$ cat src/rtl/spi_mem_bridge_pkg.sv
// Shared definitions for the SPI flash memory bridge: state encoding,
// flash window defaults and the word returned on a timed-out access.
package spi_bridge_pkg;

    localparam logic [31:0] FLASH_BASE_DEF     = 32'h2000_0000;
    localparam int          FLASH_AW_DEF       = 22;
    localparam int          TIMEOUT_CYCLES_DEF = 20000;
    localparam logic [31:0] ERR_WORD           = 32'hDEAD_BEEF;

    typedef enum logic [2:0] {
        ST_IDLE     = 3'd0,
        ST_ISSUE    = 3'd1,
        ST_WAIT_LOW = 3'd2,
        ST_WAIT_HI  = 3'd3,
        ST_RESP     = 3'd4
    } state_t;

endpackage

$ cat src/rtl/spi_mem_bridge_if.sv
// Bus bundles for the bridge: the CPU request/ack port and the
// start/ready port towards the SPI flash controller.
interface spi_bridge_cpu_if;
    logic        cpu_req;
    logic        cpu_we;
    logic [31:0] cpu_addr;
    logic [31:0] cpu_wdata;
    logic        cpu_ack;
    logic        cpu_err;
    logic [31:0] cpu_rdata;

    modport master (output cpu_req, cpu_we, cpu_addr, cpu_wdata,
                    input  cpu_ack, cpu_err, cpu_rdata);
    modport slave  (input  cpu_req, cpu_we, cpu_addr, cpu_wdata,
                    output cpu_ack, cpu_err, cpu_rdata);
endinterface

interface spi_bridge_spi_if;
    logic        spi_start;
    logic        spi_we;
    logic [31:0] spi_addr;
    logic [31:0] spi_wdata;
    logic [31:0] spi_rd;
    logic        spi_ready;

    modport master (output spi_start, spi_we, spi_addr, spi_wdata,
                    input  spi_rd, spi_ready);
    modport slave  (input  spi_start, spi_we, spi_addr, spi_wdata,
                    output spi_rd, spi_ready);
endinterface

$ cat src/rtl/spi_mem_bridge_timer.sv
// Loadable down-counter used as a transaction watchdog. Expired is high
// whenever the count sits at zero; the count never wraps below zero.
module spi_bridge_timer #(
    parameter int W = 16
) (
    input  logic         CLK,
    input  logic         reset,
    input  logic         i_clear,
    input  logic         i_load,
    input  logic [W-1:0] i_load_val,
    input  logic         i_en,
    output logic         o_expired
);

    logic [W-1:0] r_count;

    // Count register: clear beats load, load beats the enabled count-down.
    // NOTE: clocked blocks use non-blocking assignments so every register samples pre-edge values.
    always_ff @(posedge CLK or posedge reset) begin
        if (reset) begin
            r_count <= '0;
        end else if (i_clear) begin
            r_count <= '0;
        end else if (i_load) begin
            r_count <= i_load_val;
        end else if (i_en && (r_count != '0)) begin
            r_count <= r_count - W'(1);
        end
    end

    assign o_expired = (r_count == '0);

endmodule

$ cat src/rtl/spi_mem_bridge.sv
// Memory-stage front end for the SPI flash controller: decodes the flash
// window, serves repeated reads from a one-entry buffer and otherwise runs
// one SPI transaction per request, guarded by a watchdog timeout.
module spi_mem_bridge
    import spi_bridge_pkg::*;
#(
    parameter logic [31:0] FLASH_BASE     = FLASH_BASE_DEF,
    parameter int          FLASH_AW       = FLASH_AW_DEF,
    parameter int          TIMEOUT_CYCLES = TIMEOUT_CYCLES_DEF
) (
    input  logic             CLK,
    input  logic             reset,
    spi_bridge_cpu_if.slave  cpu,
    spi_bridge_spi_if.master spi,
    output logic             busy
);

    localparam int TMR_W = $clog2(TIMEOUT_CYCLES + 1);

    state_t      r_state;
    state_t      w_next_state;

    logic        r_buf_valid;
    logic [31:0] r_buf_tag;
    logic [31:0] r_buf_data;

    logic        r_spi_we;
    logic [31:0] r_spi_addr;
    logic [31:0] r_spi_wdata;
    logic [31:0] r_op_addr;
    logic        r_err;
    logic [31:0] r_rdata;

    logic        w_in_win;
    logic        w_misaligned;
    logic        w_reject;
    logic        w_hit;
    logic        w_accept;
    logic        w_done;
    logic        w_timeout;
    logic        w_expired;
    logic [23:0] w_offset;

    logic        w_ack;
    logic        w_start;
    logic        w_busy;
    logic        w_tmr_load;
    logic        w_tmr_en;

    assign w_in_win     = (cpu.cpu_addr[31:FLASH_AW] == FLASH_BASE[31:FLASH_AW]);
    assign w_misaligned = (cpu.cpu_addr[1:0] != 2'b00);
    assign w_reject     = !w_in_win || w_misaligned;
    assign w_hit        = !cpu.cpu_we && r_buf_valid && (r_buf_tag == cpu.cpu_addr);
    assign w_offset     = 24'(cpu.cpu_addr[FLASH_AW-1:0]);
    assign w_accept     = (r_state == ST_IDLE) && cpu.cpu_req;
    // Completion takes priority over a watchdog expiry in the same cycle.
    assign w_done       = (r_state == ST_WAIT_HI) && spi.spi_ready;
    assign w_timeout    = ((r_state == ST_WAIT_LOW) || (r_state == ST_WAIT_HI))
                          && w_expired && !w_done;

    // Watchdog: loaded on issue, counts down while waiting on the controller.
    spi_bridge_timer #(.W(TMR_W)) u_timer (
        .CLK        (CLK),
        .reset      (reset),
        .i_clear    (w_ack),
        .i_load     (w_tmr_load),
        .i_load_val (TMR_W'(TIMEOUT_CYCLES - 1)),
        .i_en       (w_tmr_en),
        .o_expired  (w_expired)
    );

    // State register.
    always_ff @(posedge CLK or posedge reset) begin
        if (reset) begin
            r_state <= ST_IDLE;
        end else begin
            r_state <= w_next_state;
        end
    end

    // Next-state logic; WAIT_LOW waits out a stale ready from the last transfer.
    // NOTE: default assignment first, so no path leaves the signal unassigned and infers a latch.
    always_comb begin
        w_next_state = r_state;
        case (r_state)
            ST_IDLE: begin
                if (cpu.cpu_req) begin
                    w_next_state = (w_reject || w_hit) ? ST_RESP : ST_ISSUE;
                end
            end
            ST_ISSUE:    w_next_state = ST_WAIT_LOW;
            ST_WAIT_LOW: begin
                if (w_expired) begin
                    w_next_state = ST_RESP;
                end else if (!spi.spi_ready) begin
                    w_next_state = ST_WAIT_HI;
                end
            end
            ST_WAIT_HI: begin
                if (spi.spi_ready || w_expired) begin
                    w_next_state = ST_RESP;
                end
            end
            ST_RESP:     w_next_state = ST_IDLE;
            default:     w_next_state = ST_IDLE;
        endcase
    end

    // State-decoded strobes: start pulse, ack pulse, watchdog control, busy.
    always_comb begin
        w_ack      = 1'b0;
        w_start    = 1'b0;
        w_tmr_load = 1'b0;
        w_tmr_en   = 1'b0;
        w_busy     = (r_state != ST_IDLE);
        case (r_state)
            ST_ISSUE: begin
                w_start    = 1'b1;
                w_tmr_load = 1'b1;
            end
            ST_WAIT_LOW, ST_WAIT_HI: w_tmr_en = 1'b1;
            ST_RESP:                 w_ack    = 1'b1;
            default: ;
        endcase
    end

    // Request latching on acceptance and response capture on completion or timeout.
    always_ff @(posedge CLK or posedge reset) begin
        if (reset) begin
            r_spi_we    <= 1'b0;
            r_spi_addr  <= '0;
            r_spi_wdata <= '0;
            r_op_addr   <= '0;
            r_err       <= 1'b0;
            r_rdata     <= '0;
        end else begin
            if (w_accept) begin
                if (w_reject) begin
                    r_err   <= 1'b1;
                    r_rdata <= '0;
                end else if (w_hit) begin
                    r_err   <= 1'b0;
                    r_rdata <= r_buf_data;
                end else begin
                    r_spi_we    <= cpu.cpu_we;
                    r_spi_addr  <= {8'h00, w_offset};
                    r_spi_wdata <= cpu.cpu_wdata;
                    r_op_addr   <= cpu.cpu_addr;
                end
            end
            if (w_done) begin
                r_err   <= 1'b0;
                r_rdata <= r_spi_we ? '0 : spi.spi_rd;
            end else if (w_timeout) begin
                r_err   <= 1'b1;
                r_rdata <= ERR_WORD;
            end
        end
    end

    // Single-entry read buffer: filled by successful reads, written through by matching writes.
    // NOTE: only the valid bit matters functionally; tag and data are reset with it since the entry is tiny.
    always_ff @(posedge CLK or posedge reset) begin
        if (reset) begin
            r_buf_valid <= 1'b0;
            r_buf_tag   <= '0;
            r_buf_data  <= '0;
        end else if (w_done) begin
            if (!r_spi_we) begin
                r_buf_valid <= 1'b1;
                r_buf_tag   <= r_op_addr;
                r_buf_data  <= spi.spi_rd;
            end else if (r_buf_valid && (r_buf_tag == r_op_addr)) begin
                r_buf_data  <= r_spi_wdata;
            end
        end
    end

    assign cpu.cpu_ack   = w_ack;
    assign cpu.cpu_err   = r_err;
    assign cpu.cpu_rdata = r_rdata;
    assign spi.spi_start = w_start;
    assign spi.spi_we    = r_spi_we;
    assign spi.spi_addr  = r_spi_addr;
    assign spi.spi_wdata = r_spi_wdata;
    assign busy          = w_busy;

endmodule

$ cat src/flat_wrapper.sv
// flat-port wrapper written by rule: the top's interface ports become plain ports
module spi_mem_bridge_flat import spi_bridge_pkg::*;
#(
    parameter logic [31:0] FLASH_BASE     = FLASH_BASE_DEF,
    parameter int          FLASH_AW       = FLASH_AW_DEF,
    parameter int          TIMEOUT_CYCLES = TIMEOUT_CYCLES_DEF
)
  (CLK, reset, busy, cpu_cpu_req, cpu_cpu_we, cpu_cpu_addr, cpu_cpu_wdata, cpu_cpu_ack, cpu_cpu_err, cpu_cpu_rdata, spi_spi_start, spi_spi_we, spi_spi_addr, spi_spi_wdata, spi_spi_rd, spi_spi_ready);
  spi_bridge_cpu_if cpu_i ();
  spi_bridge_spi_if spi_i ();
  input  logic CLK;
  input  logic reset;
  output logic busy;
  input wire logic [$bits(cpu_i.cpu_req)-1:0] cpu_cpu_req;
  input wire logic [$bits(cpu_i.cpu_we)-1:0] cpu_cpu_we;
  input wire logic [$bits(cpu_i.cpu_addr)-1:0] cpu_cpu_addr;
  input wire logic [$bits(cpu_i.cpu_wdata)-1:0] cpu_cpu_wdata;
  output wire logic [$bits(cpu_i.cpu_ack)-1:0] cpu_cpu_ack;
  output wire logic [$bits(cpu_i.cpu_err)-1:0] cpu_cpu_err;
  output wire logic [$bits(cpu_i.cpu_rdata)-1:0] cpu_cpu_rdata;
  output wire logic [$bits(spi_i.spi_start)-1:0] spi_spi_start;
  output wire logic [$bits(spi_i.spi_we)-1:0] spi_spi_we;
  output wire logic [$bits(spi_i.spi_addr)-1:0] spi_spi_addr;
  output wire logic [$bits(spi_i.spi_wdata)-1:0] spi_spi_wdata;
  input wire logic [$bits(spi_i.spi_rd)-1:0] spi_spi_rd;
  input wire logic [$bits(spi_i.spi_ready)-1:0] spi_spi_ready;
  assign cpu_i.cpu_req = cpu_cpu_req;
  assign cpu_i.cpu_we = cpu_cpu_we;
  assign cpu_i.cpu_addr = cpu_cpu_addr;
  assign cpu_i.cpu_wdata = cpu_cpu_wdata;
  assign cpu_cpu_ack = cpu_i.cpu_ack;
  assign cpu_cpu_err = cpu_i.cpu_err;
  assign cpu_cpu_rdata = cpu_i.cpu_rdata;
  assign spi_spi_start = spi_i.spi_start;
  assign spi_spi_we = spi_i.spi_we;
  assign spi_spi_addr = spi_i.spi_addr;
  assign spi_spi_wdata = spi_i.spi_wdata;
  assign spi_i.spi_rd = spi_spi_rd;
  assign spi_i.spi_ready = spi_spi_ready;
  spi_mem_bridge #(.FLASH_BASE(FLASH_BASE), .FLASH_AW(FLASH_AW), .TIMEOUT_CYCLES(TIMEOUT_CYCLES)) u_core (.CLK(CLK), .reset(reset), .cpu(cpu_i), .spi(spi_i), .busy(busy));
endmodule
$ cat config.mk
export PLATFORM = asap7
export DESIGN_NAME = spi_mem_bridge_flat
export DESIGN_NICKNAME = d
export VERILOG_FILES = /design/src/rtl/spi_mem_bridge_pkg.sv /design/src/rtl/spi_mem_bridge_if.sv /design/src/rtl/spi_mem_bridge_timer.sv /design/src/rtl/spi_mem_bridge.sv /design/src/flat_wrapper.sv
export SDC_FILE = /design/constraint.sdc
export NUM_CORES = 1
export LEC_CHECK = 0
export BUFFER_PORTS_ARGS = -buffer_cell BUFx2_ASAP7_75t_R
export CAP_MARGIN = 10
export CORE_UTILIZATION = 45
export CORNER = WC
export CTS_BUF_LIST = BUFx4_ASAP7_75t_R BUFx8_ASAP7_75t_R
export DETAILED_ROUTE_END_ITERATION = 6
export PLACE_DENSITY = 0.64
export SLEW_MARGIN = 20
export SYNTH_ARGS = -nofsm -noshare
export SYNTH_HDL_FRONTEND = slang
export SYNTH_HIERARCHICAL = 1
export SYNTH_MINIMUM_KEEP_SIZE = 0
export SYNTH_SLANG_ARGS = --single-unit
$ cat constraint.sdc
# times in ps, capacitances in fF
create_clock -name CLK -period 1381 [get_ports CLK]
set_input_delay 138.1 -clock CLK [delete_from_list [all_inputs] [get_ports CLK]]
set_output_delay 138.1 -clock CLK [all_outputs]
set_load 1 [all_outputs]
=== After elaboration in Yosys (flattened, before gate mapping) ===
Cells that the tools add are included.
Widths: inputs -> output; s select.

* Latch bits: 0
* Bits in writable memories: 0
* Memories: 0
* Logic and storage cells: 80
* Bits of input ports: 101
* Bits in read-only memories: 0
* Flip-flop bits (word level): 203

* $add $sub $neg: 1
* Mux-type cells: 25
* Shift operators: 0
* Div/mod/pow operators: 0
* Equal/unequal tests: 11
* Magnitude comparators: 0
* Reduce and logical (&&, ||, !) cells: 29
* Multiply operators: 0
* Bitwise operators: 3

{| class="wikitable"
|+ Operator list
! cell !! number
|-
| $mux 32 || 8
|-
| $eq 32x32->1 || 2
|-
| $mux 15 || 3
|-
| $logic_not 15->1 || 1
|-
| $mux 3 || 5
|-
| $reduce_bool 15->1 || 1
|-
| $sub 15x1->15 const B || 1
|-
| $pmux 3 s4 || 1
|-
| $eq 10x8->1 const B || 1
|-
| $reduce_bool 3->1 || 3
|-
| $logic_and 1x1->1 || 8
|-
| $mux 1 || 8
|-
| $eq 3x2->1 const B || 2
|-
| $ne 2x2->1 const B || 3
|-
| $reduce_and 2->1 || 3
|-
| $reduce_and 3->1 || 2
|-
| $logic_or 1x1->1 || 4
|-
| $reduce_bool 4->1 || 1
|-
| $eq 3x1->1 const B || 1
|-
| $eq 3x3->1 const B || 1
|-
| $logic_not 1->1 || 3
|-
| $logic_not 3->1 || 1
|-
| $ne 3x2->1 const B || 1
|-
| $not 1->1 || 3
|-
| 2 further kinds || 2
|}

=== Logic depth before layout (Yosys ltp) ===
Gate-level depths: netlist (run 1).

* Depth in word-level cells: 8
* Mapped depth: 13

=== Cells and area by module ===
The synthesis (run 1) kept the hierarchy.

{| class="wikitable"
|+ Modules (own cells, without submodules)
! module !! sequential area each (sq um) !! cells each !! times used !! area an instance (sq um)
|-
| spi_mem_bridge || 62.927 || 975 || 1 || 137.373
|-
| spi_bridge_timer || 5.686 || 143 || 1 || 19.479
|}

=== Worst setup path before layout (run 1) ===
Ideal clock, no wire load.

* Kind: flip-flop to flip-flop
* Start point: reg u_core.u_timer.r_count[8]
* End point: reg u_core.r_rdata[14], in the netlist u_core/cpu.cpu_rdata[14]
* Clock period less this slack: 595.1 ps
* Stages on the path, launching flop included: 14
* Library setup time: 39.3 ps
* Arrival: 555.8 ps
* Data required time: 1,341.7 ps
* Path buffers: 5
* Setup slack: 785.9 ps
* Path through: DFFASRHQNx1 BUFx6f AND4x2 AND4x1 BUFx6f BUFx12f INVx1 OR3x1 NAND2x1 AO21x1 BUFx3 NOR2x2 BUFx3 AOI22x1

* Word-level cells in the longest chain between the ends: 5
* Elaborated cells on any way between the ends: 8

{| class="wikitable"
|+ RTL lines
! element !! line !! RTL
|-
| start: declaration || spi_mem_bridge_timer.sv:15 || <nowiki>logic [W-1:0] r_count;</nowiki>
|-
| start signal: assignment || spi_mem_bridge_timer.sv:25 || <nowiki>r_count <= i_load_val;</nowiki>
|-
| start signal: assignment || spi_mem_bridge_timer.sv:27 || <nowiki>r_count <= r_count - W'(1);</nowiki>
|-
| $logic_not 15->1 * || spi_mem_bridge_timer.sv:31 || <nowiki>assign o_expired = (r_count == '0);</nowiki>
|-
| net u_core.w_expired || spi_mem_bridge.sv:41 || <nowiki>logic w_expired;</nowiki>
|-
| $logic_and 1x1->1 * (2 in series) || spi_mem_bridge.sv:59 || <nowiki>&& w_expired && !w_done;</nowiki>
|-
| $reduce_bool 4->1 (no line) (tied with other cells) || - ||
|-
| $reduce_and 2->1 (no line) or $mux 32 (tied branches) || - ||
|-
| end signal: assignment || spi_mem_bridge.sv:143 || <nowiki>r_rdata <= r_buf_data;</nowiki>
|-
| end signal: assignment || spi_mem_bridge.sv:153 || <nowiki>r_rdata <= r_spi_we ? '0 : spi.spi_rd;</nowiki>
|-
| end: declaration || spi_mem_bridge.sv:32 || <nowiki>logic [31:0] r_rdata;</nowiki>
|}

Mark *: on every way through the listed nets, which the timed path passes. The rest lies on a longest branch.
A chain may end at the register's enable or synchronous reset.

=== Worst setup path after layout (run 1) ===
* Start point: reg u_core.r_buf_tag[29]
* End point: reg u_core.r_buf_data[19]

* Word-level cells in the longest chain between the ends: 4

{| class="wikitable"
|+ RTL lines
! element !! line !! RTL
|-
| start: declaration || spi_mem_bridge.sv:24 || <nowiki>logic [31:0] r_buf_tag;</nowiki>
|-
| start signal: assignment || spi_mem_bridge.sv:171 || <nowiki>r_buf_tag <= r_op_addr;</nowiki>
|-
| $eq 32x32->1 || spi_mem_bridge.sv:173 || <nowiki>end else if (r_buf_valid && (r_buf_tag == r_op_addr)) begin</nowiki>
|-
| $logic_and 1x1->1 || spi_mem_bridge.sv:173 ||
|-
| $ne 2x2->1 (no line) || - ||
|-
| $reduce_and 2->1 (no line) || - ||
|-
| end signal: assignment || spi_mem_bridge.sv:172 || <nowiki>r_buf_data <= spi.spi_rd;</nowiki>
|-
| end signal: assignment || spi_mem_bridge.sv:174 || <nowiki>r_buf_data <= r_spi_wdata;</nowiki>
|-
| end: declaration || spi_mem_bridge.sv:25 || <nowiki>logic [31:0] r_buf_data;</nowiki>
|}

Every way passes these cells.

==> flow_results.xml, run 1 <==
<?xml version="1.0" encoding="UTF-8"?>
<metrics>
  <group name="clock_network">
    <metric name="cts-buffers-inserted" unit="">17</metric>
    <metric name="clk-insertion-delay-late" unit="ps">122</metric>
    <metric name="postCtsSetupBuffers" unit="">0</metric>
    <metric name="h_tree_depth" unit="">4</metric>
    <metric name="post_cts_hold_buffer_count" unit="">0</metric>
    <metric name="cts-root-buf" unit="">BUFx4_ASAP7_75t_R</metric>
    <metric name="cts_tree" unit="">built</metric>
    <metric name="worst_setup_hold_path_clk_slew" unit="ps">32</metric>
    <metric name="clockBufferDepth" unit="">2</metric>
    <metric name="clock_sinks" unit="">181</metric>
    <metric name="cts_resized" unit="">0</metric>
  </group>
  <group name="floorplan">
    <metric name="placeableCoreArea" unit="sq um">342.0</metric>
    <metric name="rows" unit="">68</metric>
    <metric name="num_io_pins" unit="">202</metric>
    <metric name="die_height" unit="um">20.67</metric>
    <metric name="start_util" unit="%">45.86</metric>
    <metric name="dieArea" unit="sq um">427.2</metric>
    <metric name="die_width" unit="um">20.67</metric>
  </group>
  <group name="layout">
    <metric name="mostFrequentLayoutCell" unit="">BUFx2_ASAP7_75t_R</metric>
    <metric name="final_nets" unit="">1537</metric>
    <metric name="drive_gt1_share" unit="%">31.54</metric>
    <metric name="commonest_cells_after_routing_fill_and_taps_aside" unit="">BUFx2_ASAP7_75t_R (201), TIEHIx1_ASAP7_75t_R (191), DFFASRHQNx1_ASAP7_75t_R (181)</metric>
    <metric name="diodes" unit="">0</metric>
    <metric name="area_delta_synth_final" unit="%">15.78</metric>
    <metric name="number_of_fill_cells_in_the_layout" unit="">1878</metric>
  </group>
  <group name="timing">
    <metric name="report.final.setup_viol" unit="">0</metric>
    <metric name="finalCriticalPeriod" unit="ps">794.9</metric>
    <metric name="fin_worst_hold_slack" unit="ps">46.79</metric>
    <metric name="final_hold_viol_count" unit="">0</metric>
    <metric name="layout_worst_path_cycle_share" unit="%">57.56</metric>
    <metric name="setup_total_negative_slack" unit="ps">0</metric>
    <metric name="max_clock_freq" unit="GHz">1.258</metric>
    <metric name="timing.clock.skew" unit="ps">8.638</metric>
    <metric name="tightest_slew" unit="ps">242.5</metric>
    <metric name="slew_headroom" unit="%">24.22</metric>
    <metric name="slew_violations" unit="">0</metric>
    <metric name="setup_repair_after_global_routing_missed_its_margin" unit="">no</metric>
  </group>
  <group name="synth">
    <metric name="synthDistinctLibCells" unit="">44</metric>
    <metric name="synth_sequential_area_ratio" unit="%">43.74</metric>
    <metric name="synth.top_cell.area_share" unit="%">43.74</metric>
    <metric name="syn_area_per_cell" unit="sq um">0.1403</metric>
    <metric name="synth_warnings" unit="">34</metric>
    <metric name="synth_top_cells_by_area" unit="">DFFASRHQNx1_ASAP7_75t_R (44%), OA21x2_ASAP7_75t_R (7.4%), AO21x1_ASAP7_75t_R (5.5%)</metric>
    <metric name="synth_cells" unit="">1118</metric>
    <metric name="mapped_cell_area" unit="sq um">156.9</metric>
    <metric name="synth-seq-cells" unit="">181</metric>
    <metric name="yosys.area.top_type" unit="">DFFASRHQNx1_ASAP7_75t_R</metric>
    <metric name="synth_ff_type" unit="">DFFASRHQNx1_ASAP7_75t_R</metric>
    <metric name="asyncSetResetFlopFracSynth" unit="%">100.0</metric>
  </group>
  <group name="setup_path">
    <metric name="worst_path_largest_cell_delay" unit="ps">134</metric>
    <metric name="cp_data_required_time" unit="ps">1489</metric>
    <metric name="cpMaxStageDelayCell" unit="">DFFASRHQNx1_ASAP7_75t_R</metric>
    <metric name="critical_path_start_type" unit="">flop</metric>
    <metric name="critical_path_arrival" unit="ps">903</metric>
    <metric name="worstPathMaxFanout" unit="">33</metric>
    <metric name="worst-setup-path-type" unit="">flop to flop</metric>
    <metric name="cp-end-kind" unit="">flop</metric>
    <metric name="crit_path_cell_trace" unit="">XOR2x1 &gt; OR4x1 &gt; OR5x1 &gt; OR5x1 &gt; BUFx2 &gt; NAND2x2 &gt; BUFx2 &gt; AOI21x1</metric>
  </group>
  <group name="routing">
    <metric name="drc" unit="">0</metric>
    <metric name="avgRoutedWirePerCell" unit="um">2.440</metric>
    <metric name="drt_wirelength" unit="um">3868</metric>
    <metric name="route.vias.total" unit="">11726</metric>
    <metric name="wl_m3" unit="um">1800</metric>
    <metric name="vias_per_cell" unit="">7.398</metric>
    <metric name="detailedRoute.firstIterationViolations" unit="">359</metric>
    <metric name="antenna_left" unit="">0</metric>
    <metric name="routed-wl-m4" unit="um">441</metric>
    <metric name="drt_first_pass_iters" unit="">4</metric>
    <metric name="wirelength_m2" unit="um">1511</metric>
  </group>
  <group name="power">
    <metric name="pwr_density_cell" unit="nW/um^2">2659</metric>
    <metric name="total_switching_power" unit="W">0.0001806</metric>
    <metric name="gate_power_share" unit="%">43.5</metric>
    <metric name="leakage" unit="nW">1794</metric>
    <metric name="worst_vdd_drop" unit="uV">1121</metric>
    <metric name="switching_share" unit="%">37.39</metric>
    <metric name="power.share.sequential" unit="%">38.6</metric>
    <metric name="pwr-share-clk" unit="%">17.9</metric>
    <metric name="cell_internal_power" unit="W">0.0003006</metric>
  </group>
  <group name="place">
    <metric name="detailedPlacementHpwl" unit="um">2786</metric>
    <metric name="placement.io_buffers" unit="">191</metric>
    <metric name="globalplace.congestion" unit="">0.5973</metric>
  </group>
  <group name="global_routing">
    <metric name="tot_gr_track_use" unit="%">10.77</metric>
    <metric name="grt.overflow.total" unit="">0</metric>
    <metric name="grt_start_max_net_pins" unit="">89</metric>
    <metric name="grt_pass1_wl" unit="um">5807</metric>
    <metric name="grt_pass1_vias" unit="">10471</metric>
  </group>
  <group name="min_path">
    <metric name="hold_path.class" unit="">input pin to flop</metric>
  </group>
  <group name="run_status">
    <metric name="outcome" unit="">completed</metric>
  </group>
  <group name="job">
    <metric name="drv_cap" unit="">0</metric>
  </group>
</metrics>
## per-stage QoR
stage	setup WS, ps	instances	total power [W]	util, %	instance area, sq um
global placement	595.0	1545	0.0003954	51.11	174.8
detailed placement	587.1	1547	0.0003974	51.19	175.1
floorplan	446.2	1322	0.0003686	-	165.8
CTS	597.0	1579	0.0004828	52.76	180.5
global route	564.7	1585	0.0005001	53.09	181.6
finish	586.1	1585	0.0004829	53.09	181.6
## routing by layer
| metal | global-route usage (%) | part of all wire, % |
|---|---|---|
| M7 | 0 | 0 |
| M6 | 0 | 0 |
| M5 | 2.536 | 3.0 |
| M4 | 3.511 | 11 |
| M3 | 20.42 | 47 |
| M2 | 26.57 | 39 |
## cell usage after synthesis, types with 16 or more instances
cell type / n
DFFASRHQNx1_ASAP7_75t_R: 181
AND2x2_ASAP7_75t_R: 19
OR3x1_ASAP7_75t_R: 21
AO21x1_ASAP7_75t_R: 98
BUFx3_ASAP7_75t_R: 16
INVx1_ASAP7_75t_R: 172
AO221x1_ASAP7_75t_R: 31
XOR2x2_ASAP7_75t_R: 35
BUFx2_ASAP7_75t_R: 93
OA21x2_ASAP7_75t_R: 114
AND4x1_ASAP7_75t_R: 44
AO22x1_ASAP7_75t_R: 16
AND3x1_ASAP7_75t_R: 46
NAND2x1_ASAP7_75t_R: 63
AOI21x1_ASAP7_75t_R: 39
## power by group through the flow
stage	Sequential, W	Combinational, W	Clock (W)
floorplan	0.000182	0.000186	0
global route	0.000189	0.000221	0.0000909
detailed placement	0.000188	0.000209	0
CTS	0.000186	0.000210	0.0000871
global placement	0.000188	0.000207	0
finish	0.000186	0.000210	0.0000865
## final timing paths
check,startpoint,end,slack (ps),cells past startpoint
setup reg to reg,u_core/r_buf_tag[29],u_core/r_buf_data[19],586,8
hold reg to reg,u_core/cpu.cpu_rdata[22],u_core/cpu.cpu_rdata[22],88,1
setup / recovery,u_core/r_buf_tag[29],u_core/r_buf_data[19],586,8
min in group asynchronous,reset,u_core/spi.spi_wdata[24],55,2
max in group asynchronous,reset,u_core/r_op_addr[12],954,4
hold / removal,cpu_cpu_wdata[22],u_core/spi.spi_wdata[22],47,2
## cell type report
class                           count  area [sq um]  area share [%]
Clock buffer                       17         2.901           1.598
Tap cell                          136         3.966           2.184
Clock inverter                     15         2.479           1.365
Inverter                          174         7.684           4.231
Timing Repair Buffer              214         16.55           9.112
Sequential cell                   181         68.61           37.78
Multi-Input combinational cell    641         70.36           38.74
Tie cell                          207         9.054           4.986
## kinds of logic (layout without fill, tap and decap cells)
logic type             after synthesis  in the layout  share of synthesized area (%)
other                                3            207                        0.08366
AO/OA/AOI/OAI                      357            357                          25.84
AND/OR/NAND/NOR                    247            247                          15.23
XOR/XNOR                            37             37                          3.793
flip-flops                         181            181                          43.74
buffers and inverters              293            420                          11.31
## state kept, by name (all words and copies together), names as in the netlist
name / cells
u_core/cpu.cpu_rdata: 32
u_core/r_buf_data: 32
u_core/r_buf_tag: 32
u_core/r_op_addr: 32
u_core/spi.spi_wdata: 32
u_core/u_timer/r_count: 15
u_core/r_state: 3
u_core/cpu.cpu_err: 1
u_core/r_buf_valid: 1
u_core/spi.spi_we: 1
## critical path: cells and delay by family, from the launching register on
family / cells / cell delay, ps
xor+xnor: 1 / 55
compound gates: 1 / 38
buf+inv: 2 / 211
flops: 1 / 134
simple gates: 4 / 319
Note: power is estimated with default switching activity, not from simulation.
==> run 2: changes to the inputs <==
--- a/config.mk
+++ b/config.mk
@@ -5,6 +5,7 @@
 export SDC_FILE = /design/constraint.sdc
 export NUM_CORES = 1
 export LEC_CHECK = 0
+export ABC_AREA = 1
 export BUFFER_PORTS_ARGS = -buffer_cell BUFx2_ASAP7_75t_R
 export CAP_MARGIN = 10
 export CORE_UTILIZATION = 45
==> constraint.sdc (replaced) <==
# times in ps, capacitances in fF
create_clock -name CLK -period 775 [get_ports CLK]
set_input_delay 77.5 -clock CLK [delete_from_list [all_inputs] [get_ports CLK]]
set_output_delay 77.5 -clock CLK [all_outputs]
set_load 1 [all_outputs]
==> flow_results.xml, run 2 <==
<?xml version="1.0" encoding="UTF-8"?>
<metrics>
  <group name="floorplan">
    <metric name="start_util" unit="%">45.72</metric>
    <metric name="die_height" unit="um">22.55</metric>
    <metric name="dieArea" unit="sq um">508.4</metric>
    <metric name="rows" unit="">75</metric>
    <metric name="num_io_pins" unit="">202</metric>
    <metric name="die_width" unit="um">22.55</metric>
    <metric name="placeableCoreArea" unit="sq um">415.5</metric>
  </group>
  <group name="setup_path">
    <metric name="crit_path_cell_trace" unit="">INVx1 &gt; OAI22x1 &gt; NOR2x1 &gt; NAND2x1 &gt; NOR2x1 &gt; NAND3x1 &gt; OAI21x1 &gt; NOR2x2 &gt; BUFx3 &gt; NAND3x1 &gt; NAND2x2</metric>
    <metric name="crit_reg_reg_startpoint" unit="">u_core/r_buf_tag[9]</metric>
    <metric name="reg2reg_depth" unit="">11</metric>
    <metric name="cpMaxStageDelayCell" unit="">BUFx3_ASAP7_75t_R</metric>
    <metric name="worstSetupPathDepth" unit="">11</metric>
    <metric name="worst-setup-path-type" unit="">flop to flop</metric>
    <metric name="critPathBufInv" unit="">2</metric>
    <metric name="critical-path-top-delay-family" unit="">simple AND/OR/NAND/NOR gates</metric>
    <metric name="critical_path_start_type" unit="">flop</metric>
    <metric name="worst_path_largest_cell_delay" unit="ps">131</metric>
    <metric name="cp-endpoint" unit="">u_core/spi.spi_wdata[11]</metric>
    <metric name="crit-reg2reg-capture" unit="">u_core/spi.spi_wdata[11]</metric>
    <metric name="critical_path.startpoint" unit="">u_core/r_buf_tag[9]</metric>
    <metric name="critical_path_arrival" unit="ps">768</metric>
    <metric name="worstPathMaxFanout" unit="">31</metric>
    <metric name="r2r_slack" unit="ps">104</metric>
    <metric name="cp_data_required_time" unit="ps">872</metric>
    <metric name="cp-end-kind" unit="">flop</metric>
  </group>
  <group name="place">
    <metric name="place_worst_setup_slack" unit="ps">118.8</metric>
    <metric name="placement.io_buffers" unit="">191</metric>
    <metric name="detailedPlacementHpwl" unit="um">3288</metric>
    <metric name="globalplace.congestion" unit="">0.5921</metric>
  </group>
  <group name="layout">
    <metric name="area_delta_synth_final" unit="%">16.84</metric>
    <metric name="diodes" unit="">0</metric>
    <metric name="number_of_fill_cells_in_the_layout" unit="">2278</metric>
    <metric name="final_nets" unit="">1904</metric>
    <metric name="drive_gt1_share" unit="%">32.51</metric>
    <metric name="commonest_cells_after_routing_fill_and_taps_aside" unit="">BUFx2_ASAP7_75t_R (305), TIEHIx1_ASAP7_75t_R (190), DFFASRHQNx1_ASAP7_75t_R (181)</metric>
    <metric name="mostFrequentLayoutCell" unit="">BUFx2_ASAP7_75t_R</metric>
  </group>
  <group name="timing">
    <metric name="finalCriticalPeriod" unit="ps">670.7</metric>
    <metric name="timing.clock.skew" unit="ps">9.836</metric>
    <metric name="slew_headroom" unit="%">20.93</metric>
    <metric name="worst_slack" unit="ps">104.3</metric>
    <metric name="max_clock_freq" unit="GHz">1.491</metric>
    <metric name="setup_repair_after_global_routing_missed_its_margin" unit="">no</metric>
    <metric name="tightest_slew" unit="ps">253.0</metric>
    <metric name="slew_violations" unit="">0</metric>
    <metric name="setup_total_negative_slack" unit="ps">0</metric>
    <metric name="report.final.setup_viol" unit="">0</metric>
    <metric name="layout_worst_path_cycle_share" unit="%">86.55</metric>
    <metric name="final_hold_viol_count" unit="">0</metric>
  </group>
  <group name="clock_network">
    <metric name="cts-buffers-inserted" unit="">17</metric>
    <metric name="postCtsSetupBuffers" unit="">0</metric>
    <metric name="clock_sinks" unit="">181</metric>
    <metric name="h_tree_depth" unit="">4</metric>
    <metric name="cts-root-buf" unit="">BUFx4_ASAP7_75t_R</metric>
    <metric name="cts_resized" unit="">0</metric>
    <metric name="clk-insertion-delay-late" unit="ps">131</metric>
    <metric name="clockBufferDepth" unit="">2</metric>
    <metric name="cts_tree" unit="">built</metric>
    <metric name="worst_setup_hold_path_clk_slew" unit="ps">29</metric>
    <metric name="post_cts_hold_buffer_count" unit="">55</metric>
  </group>
  <group name="synth">
    <metric name="synth_top_cells_by_area" unit="">DFFASRHQNx1_ASAP7_75t_R (36%), OAI21x1_ASAP7_75t_R (7.4%), AOI21x1_ASAP7_75t_R (7.2%)</metric>
    <metric name="asyncSetResetFlopFracSynth" unit="%">100.0</metric>
    <metric name="synth_warnings" unit="">34</metric>
    <metric name="post-synth-top-count-cell" unit="">DFFASRHQNx1_ASAP7_75t_R</metric>
    <metric name="synth_ff_type" unit="">DFFASRHQNx1_ASAP7_75t_R</metric>
    <metric name="synth-seq-cells" unit="">181</metric>
    <metric name="synthDistinctLibCells" unit="">39</metric>
    <metric name="syn_area_per_cell" unit="sq um">0.1380</metric>
    <metric name="ys_top_cells_by_count" unit="">DFFASRHQNx1_ASAP7_75t_R (181), INVx1_ASAP7_75t_R (161), NAND2x1_ASAP7_75t_R (135)</metric>
    <metric name="synth_sequential_area_ratio" unit="%">36.11</metric>
    <metric name="synth.top_cell.area_share" unit="%">36.11</metric>
    <metric name="yosys.area.top_type" unit="">DFFASRHQNx1_ASAP7_75t_R</metric>
    <metric name="synth_cells" unit="">1377</metric>
    <metric name="mapped_cell_area" unit="sq um">190.0</metric>
  </group>
  <group name="run_status">
    <metric name="outcome" unit="">completed</metric>
  </group>
  <group name="power">
    <metric name="worst_vdd_drop" unit="uV">2279</metric>
    <metric name="pwr_density_cell" unit="nW/um^2">4221</metric>
    <metric name="leakage" unit="nW">2348</metric>
  </group>
  <group name="min_path">
    <metric name="worst_hold_path.num_cells" unit="">4</metric>
    <metric name="hold_path.class" unit="">input pin to flop</metric>
  </group>
  <group name="routing">
    <metric name="vias_per_cell" unit="">6.691</metric>
    <metric name="drc" unit="">0</metric>
    <metric name="avgRoutedWirePerCell" unit="um">2.231</metric>
    <metric name="drt_first_pass_iters" unit="">4</metric>
    <metric name="drt_wirelength" unit="um">4383</metric>
    <metric name="routed-wl-m4" unit="um">356</metric>
    <metric name="wl_m3" unit="um">2036</metric>
    <metric name="antenna_left" unit="">0</metric>
    <metric name="detailedRoute.firstIterationViolations" unit="">252</metric>
    <metric name="wirelength_m2" unit="um">1841</metric>
    <metric name="route.vias.total" unit="">13148</metric>
  </group>
  <group name="global_routing">
    <metric name="grt.overflow.total" unit="">0</metric>
    <metric name="tot_gr_track_use" unit="%">10.59</metric>
    <metric name="grt_pass1_vias" unit="">11800</metric>
    <metric name="grt_pass1_wl" unit="um">6647</metric>
    <metric name="grt_start_max_net_pins" unit="">88</metric>
  </group>
  <group name="job">
    <metric name="drv_cap" unit="">0</metric>
  </group>
</metrics>
## run 2: layout make-up
cell class | instances | area [sq um] | share of cell area (%)
multi-input cells | 905 | 102.7 | 46.26
flip-flops and latches | 181 | 68.61 | 30.91
repair buffers | 325 | 25.49 | 11.48
tie cells | 206 | 9.010 | 4.059
inverters | 167 | 7.538 | 3.396
well taps | 150 | 4.374 | 1.970
clock buffers | 22 | 3.630 | 1.635
clock inverters | 9 | 0.6415 | 0.2890
## run 2: cells by family after synthesis
| group | share of synthesized area [%] |
|---|---|
| xor gates and xnor gates | 5.318 |
| AOI/OAI and AO/OA | 20.83 |
| DFF | 36.11 |
| buffers and inverters | 9.769 |
| and+or+nand+nor | 27.90 |
| other | 0.06907 |
## run 2: power breakdown
part | leakage, nW | switching, W | internal, W | total [W]
Combinational | 1890 | 0.000294 | 0.000202 | 0.000498
Sequential | 376 | 0.0000374 | 0.000249 | 0.000286
Clock | 76.9 | 0.0000783 | 0.0000738 | 0.000152
Total | 2350 | 0.000410 | 0.000525 | 0.000937
## run 2: metal layers
metal	share of wire [%]	vias up	GRT usage (%)
M1	-	4994	-
M2	42	7377	26.39
M3	46	641	19.09
M4	8.1	134	3.528
M5	3.4	2	3.432
M6	0	0	0
M7	0	-	0
## run 2: worst register-to-register path, stage delays in order (launching register included)
cell,delay (ps)
DFFASRHQNx1_ASAP7_75t_R,130
INVx1_ASAP7_75t_R,38
OAI22x1_ASAP7_75t_R,31
NOR2x1_ASAP7_75t_R,25
NAND2x1_ASAP7_75t_R,22
NOR2x1_ASAP7_75t_R,21
NAND3x1_ASAP7_75t_R,32
OAI21x1_ASAP7_75t_R,25
NOR2x2_ASAP7_75t_R,72
BUFx3_ASAP7_75t_R,133
NAND3x1_ASAP7_75t_R,77
NAND2x2_ASAP7_75t_R,31
## run 2: metrics by stage
stage               power [W]  std cells  util [%]  instance area [sq um]  hold slack [ps]
floorplan           0.0007240       1580         -                  198.9            78.15
global placement    0.0007779       1822     50.16                  208.4            80.78
detailed placement  0.0007835       1822     50.16                  208.4            81.68
CTS                 0.0009377       1908     52.15                  216.7          0.01442
global route        0.0009803       1965     53.42                  222.0           0.3791
finish              0.0009370       1965     53.42                  222.0            12.49
## run 2: how the worst min path moves through the flow
stage | slack (ps) | startpoint | endpoint
after floorplan | 78 | u_core/r_buf_data[27] | u_core/r_buf_data[27]
after global placement | 81 | u_core/r_buf_data[6] | u_core/r_buf_data[6]
after detailed placement | 82 | u_core/r_buf_data[15] | u_core/r_buf_data[15]
after CTS | 0.01 | spi_spi_rd[22] | u_core/r_buf_data[22]
after global routing | 0.4 | spi_spi_rd[6] | u_core/r_buf_data[6]
final | 12 | spi_spi_rd[6] | u_core/r_buf_data[6]
==> run 3: changes to the inputs <==
--- a/config.mk
+++ b/config.mk
@@ -5,7 +5,6 @@
 export SDC_FILE = /design/constraint.sdc
 export NUM_CORES = 1
 export LEC_CHECK = 0
-export ABC_AREA = 1
 export BUFFER_PORTS_ARGS = -buffer_cell BUFx2_ASAP7_75t_R
 export CAP_MARGIN = 10
 export CORE_UTILIZATION = 45
==> flow_results.xml, run 3 (synthesis results as in run 1) <==
<?xml version="1.0" encoding="UTF-8"?>
<metrics>
  <group name="global_routing">
    <metric name="tot_gr_track_use" unit="%">10.98</metric>
    <metric name="grt.overflow.total" unit="">0</metric>
    <metric name="grt_pass1_vias" unit="">10715</metric>
    <metric name="grt_pass1_wl" unit="um">5933</metric>
    <metric name="grt_start_max_net_pins" unit="">89</metric>
  </group>
  <group name="layout">
    <metric name="diodes" unit="">0</metric>
    <metric name="final_nets" unit="">1600</metric>
    <metric name="finalInstanceArea" unit="sq um">185.5</metric>
    <metric name="drive_gt1_share" unit="%">34.30</metric>
    <metric name="area_delta_synth_final" unit="%">18.28</metric>
    <metric name="commonest_cells_after_routing_fill_and_taps_aside" unit="">BUFx2_ASAP7_75t_R (262), TIEHIx1_ASAP7_75t_R (191), DFFASRHQNx1_ASAP7_75t_R (181)</metric>
    <metric name="number_of_fill_cells_in_the_layout" unit="">1902</metric>
    <metric name="mostFrequentLayoutCell" unit="">BUFx2_ASAP7_75t_R</metric>
    <metric name="postLayoutCoreUtil" unit="%">54.24</metric>
  </group>
  <group name="setup_path">
    <metric name="cp_common_cell" unit="">OR5x1_ASAP7_75t_R</metric>
    <metric name="worstSetupPathDepth" unit="">7</metric>
    <metric name="critPathBufInv" unit="">1</metric>
    <metric name="cp-endpoint" unit="">u_core/r_buf_data[26]</metric>
    <metric name="r2r_slack" unit="ps">124</metric>
    <metric name="worstPathMaxFanout" unit="">32</metric>
    <metric name="worst_path_largest_cell_delay" unit="ps">139</metric>
    <metric name="worst-setup-path-type" unit="">flop to flop</metric>
    <metric name="crit_path_cell_trace" unit="">XOR2x1 &gt; OR4x1 &gt; OR5x1 &gt; OR5x1 &gt; BUFx2 &gt; AND3x1 &gt; AOI21x1</metric>
    <metric name="cp_data_required_time" unit="ps">857</metric>
    <metric name="critical-path-top-delay-family" unit="">simple AND/OR/NAND/NOR gates</metric>
    <metric name="crit_reg_reg_startpoint" unit="">u_core/r_buf_tag[29]</metric>
    <metric name="critical_path_start_type" unit="">flop</metric>
    <metric name="crit-reg2reg-capture" unit="">u_core/r_buf_data[26]</metric>
    <metric name="cpMaxStageDelayCell" unit="">DFFASRHQNx1_ASAP7_75t_R</metric>
    <metric name="critical_path.startpoint" unit="">u_core/r_buf_tag[29]</metric>
    <metric name="critical_path_arrival" unit="ps">733</metric>
    <metric name="cp-end-kind" unit="">flop</metric>
    <metric name="reg2reg_depth" unit="">7</metric>
  </group>
  <group name="routing">
    <metric name="avgRoutedWirePerCell" unit="um">2.390</metric>
    <metric name="drt_first_pass_iters" unit="">4</metric>
    <metric name="vias_per_cell" unit="">7.355</metric>
    <metric name="antenna_left" unit="">0</metric>
    <metric name="detailedRoute.firstIterationViolations" unit="">274</metric>
    <metric name="drc" unit="">0</metric>
    <metric name="drt_wirelength" unit="um">3934</metric>
    <metric name="route.vias.total" unit="">12107</metric>
  </group>
  <group name="timing">
    <metric name="setup_repair_after_global_routing_missed_its_margin" unit="">no</metric>
    <metric name="setup_total_negative_slack" unit="ps">0</metric>
    <metric name="max_clock_freq" unit="GHz">1.536</metric>
    <metric name="tightest_slew" unit="ps">240.4</metric>
    <metric name="slew_violations" unit="">0</metric>
    <metric name="timing.clock.skew" unit="ps">9.094</metric>
    <metric name="report.final.setup_viol" unit="">0</metric>
    <metric name="finalCriticalPeriod" unit="ps">650.8</metric>
    <metric name="final_hold_viol_count" unit="">0</metric>
    <metric name="layout_worst_path_cycle_share" unit="%">83.98</metric>
    <metric name="slew_headroom" unit="%">24.89</metric>
  </group>
  <group name="clock_network">
    <metric name="clock_sinks" unit="">181</metric>
    <metric name="postCtsSetupBuffers" unit="">0</metric>
    <metric name="clockBufferDepth" unit="">2</metric>
    <metric name="cts-buffers-inserted" unit="">17</metric>
    <metric name="clk-insertion-delay-late" unit="ps">121</metric>
    <metric name="cts_tree" unit="">built</metric>
    <metric name="worst_setup_hold_path_clk_slew" unit="ps">31</metric>
    <metric name="h_tree_depth" unit="">4</metric>
    <metric name="cts-root-buf" unit="">BUFx4_ASAP7_75t_R</metric>
  </group>
  <group name="floorplan">
    <metric name="dieArea" unit="sq um">427.2</metric>
    <metric name="die_height" unit="um">20.67</metric>
    <metric name="die_width" unit="um">20.67</metric>
    <metric name="num_io_pins" unit="">202</metric>
    <metric name="placeableCoreArea" unit="sq um">342.0</metric>
    <metric name="rows" unit="">68</metric>
    <metric name="start_util" unit="%">45.86</metric>
  </group>
  <group name="power">
    <metric name="worst_vdd_drop" unit="uV">1707</metric>
    <metric name="leakage" unit="nW">1865</metric>
    <metric name="pwr_density_cell" unit="nW/um^2">4659</metric>
    <metric name="power.total" unit="W">0.0008644</metric>
  </group>
  <group name="min_path">
    <metric name="hold_path.class" unit="">input pin to flop</metric>
  </group>
  <group name="job">
    <metric name="drv_cap" unit="">0</metric>
  </group>
  <group name="place">
    <metric name="globalplace.congestion" unit="">0.5779</metric>
    <metric name="detailedPlacementHpwl" unit="um">2734</metric>
    <metric name="placement.cell_area" unit="sq um">175.3</metric>
    <metric name="placement.io_buffers" unit="">191</metric>
  </group>
  <group name="run_status">
    <metric name="outcome" unit="">completed</metric>
  </group>
</metrics>
==> run 3: changes by cell type in the layout (fill, tap and decap cells not counted), moves of 43 or more <==
| cell | before | now |
|---|---|---|
| AOI21x1_ASAP7_75t_R | 117 | 39 |
| BUFx2_ASAP7_75t_R | 305 | 262 |
| NAND2x1_ASAP7_75t_R | 135 | 63 |
| NAND2x2_ASAP7_75t_R | 48 | 1 |
| NAND3x1_ASAP7_75t_R | 57 | 9 |
| NOR2x1_ASAP7_75t_R | 116 | 12 |
| OA21x2_ASAP7_75t_R | 12 | 114 |
| OAI21x1_ASAP7_75t_R | 120 | 1 |
==> run 3: cell type report <==
| type | instances | area (sq um) | area share (%) |
|---|---|---|---|
| inverters | 174 | 7.713 | 4.157 |
| clock inverters | 7 | 0.5832 | 0.3143 |
| clock buffers | 23 | 3.805 | 2.051 |
| repair buffers | 277 | 21.43 | 11.55 |
| multi-input cells | 641 | 70.36 | 37.93 |
| flip-flops and latches | 181 | 68.61 | 36.98 |
| tie cells | 207 | 9.054 | 4.880 |
| well taps | 136 | 3.966 | 2.138 |
==> run 3: timing repair <==
| action | in CTS | in global routing |
|---|---|---|
| hold buffers | 63 | 2 |
| setup endpoints to repair | 0 | 0 |
| endpoints found under the hold margin | 63 | 2 |
| resized for setup | 0 | 0 |
==> run 3: how the worst min path moves through the flow <==
| stage | end | cells past startpoint | slack (ps) | start |
|---|---|---|---|---|
| CTS | u_core/r_buf_data[15] | 4 | 5 | spi_spi_rd[15] |
| detailed placement | u_core/cpu.cpu_rdata[4] | 1 | 83 | u_core/cpu.cpu_rdata[4] |
| global route | u_core/r_buf_data[12] | 4 | 1 | spi_spi_rd[12] |
| global placement | u_core/cpu.cpu_rdata[20] | 1 | 84 | u_core/cpu.cpu_rdata[20] |
| finish | u_core/r_buf_data[10] | 4 | 9 | spi_spi_rd[10] |
| floorplan | u_core/cpu.cpu_rdata[14] | 1 | 80 | u_core/cpu.cpu_rdata[14] |
==> run 3: worst reg2reg max path: cells and delay by family (launching register included) <==
family | cells | stage delay, ps
simple gates | 4 | 295
flops | 1 | 139
buf+inv | 1 | 99
xor+xnor | 1 | 59
compound gates | 1 | 21
==> run 3: report_power, final <==
part	switching (W)	internal [W]
logic	0.000179	0.000199
registers	0.0000557	0.000275
clock network	0.0000772	0.0000770
==> run 3: through the flow <==
step | instances | setup WS (ps) | hold WS [ps]
2_1_floorplan | 1322 | 179.9 | 80.42
3_3_place_gp | 1547 | 143.0 | 83.66
3_5_place_dp | 1547 | 137.1 | 83.24
4_1_cts | 1640 | 130.8 | 5.242
5_1_grt | 1646 | 113.2 | 1.457
6_report | 1646 | 124.2 | 8.936
==> run 3: layer usage <==
layer  vias to the layer above  global-route usage (%)  share of wire [%]  wire [um]
M7                           -                       0                  0          0
M5                           0                   2.762                3.1        123
M6                           0                       0                  0          0
M3                         829                   21.44                 48       1880
M1                        4353                       -                  -          -
M4                         123                   2.850                9.8        386
M2                        6802                   26.86                 39       1543
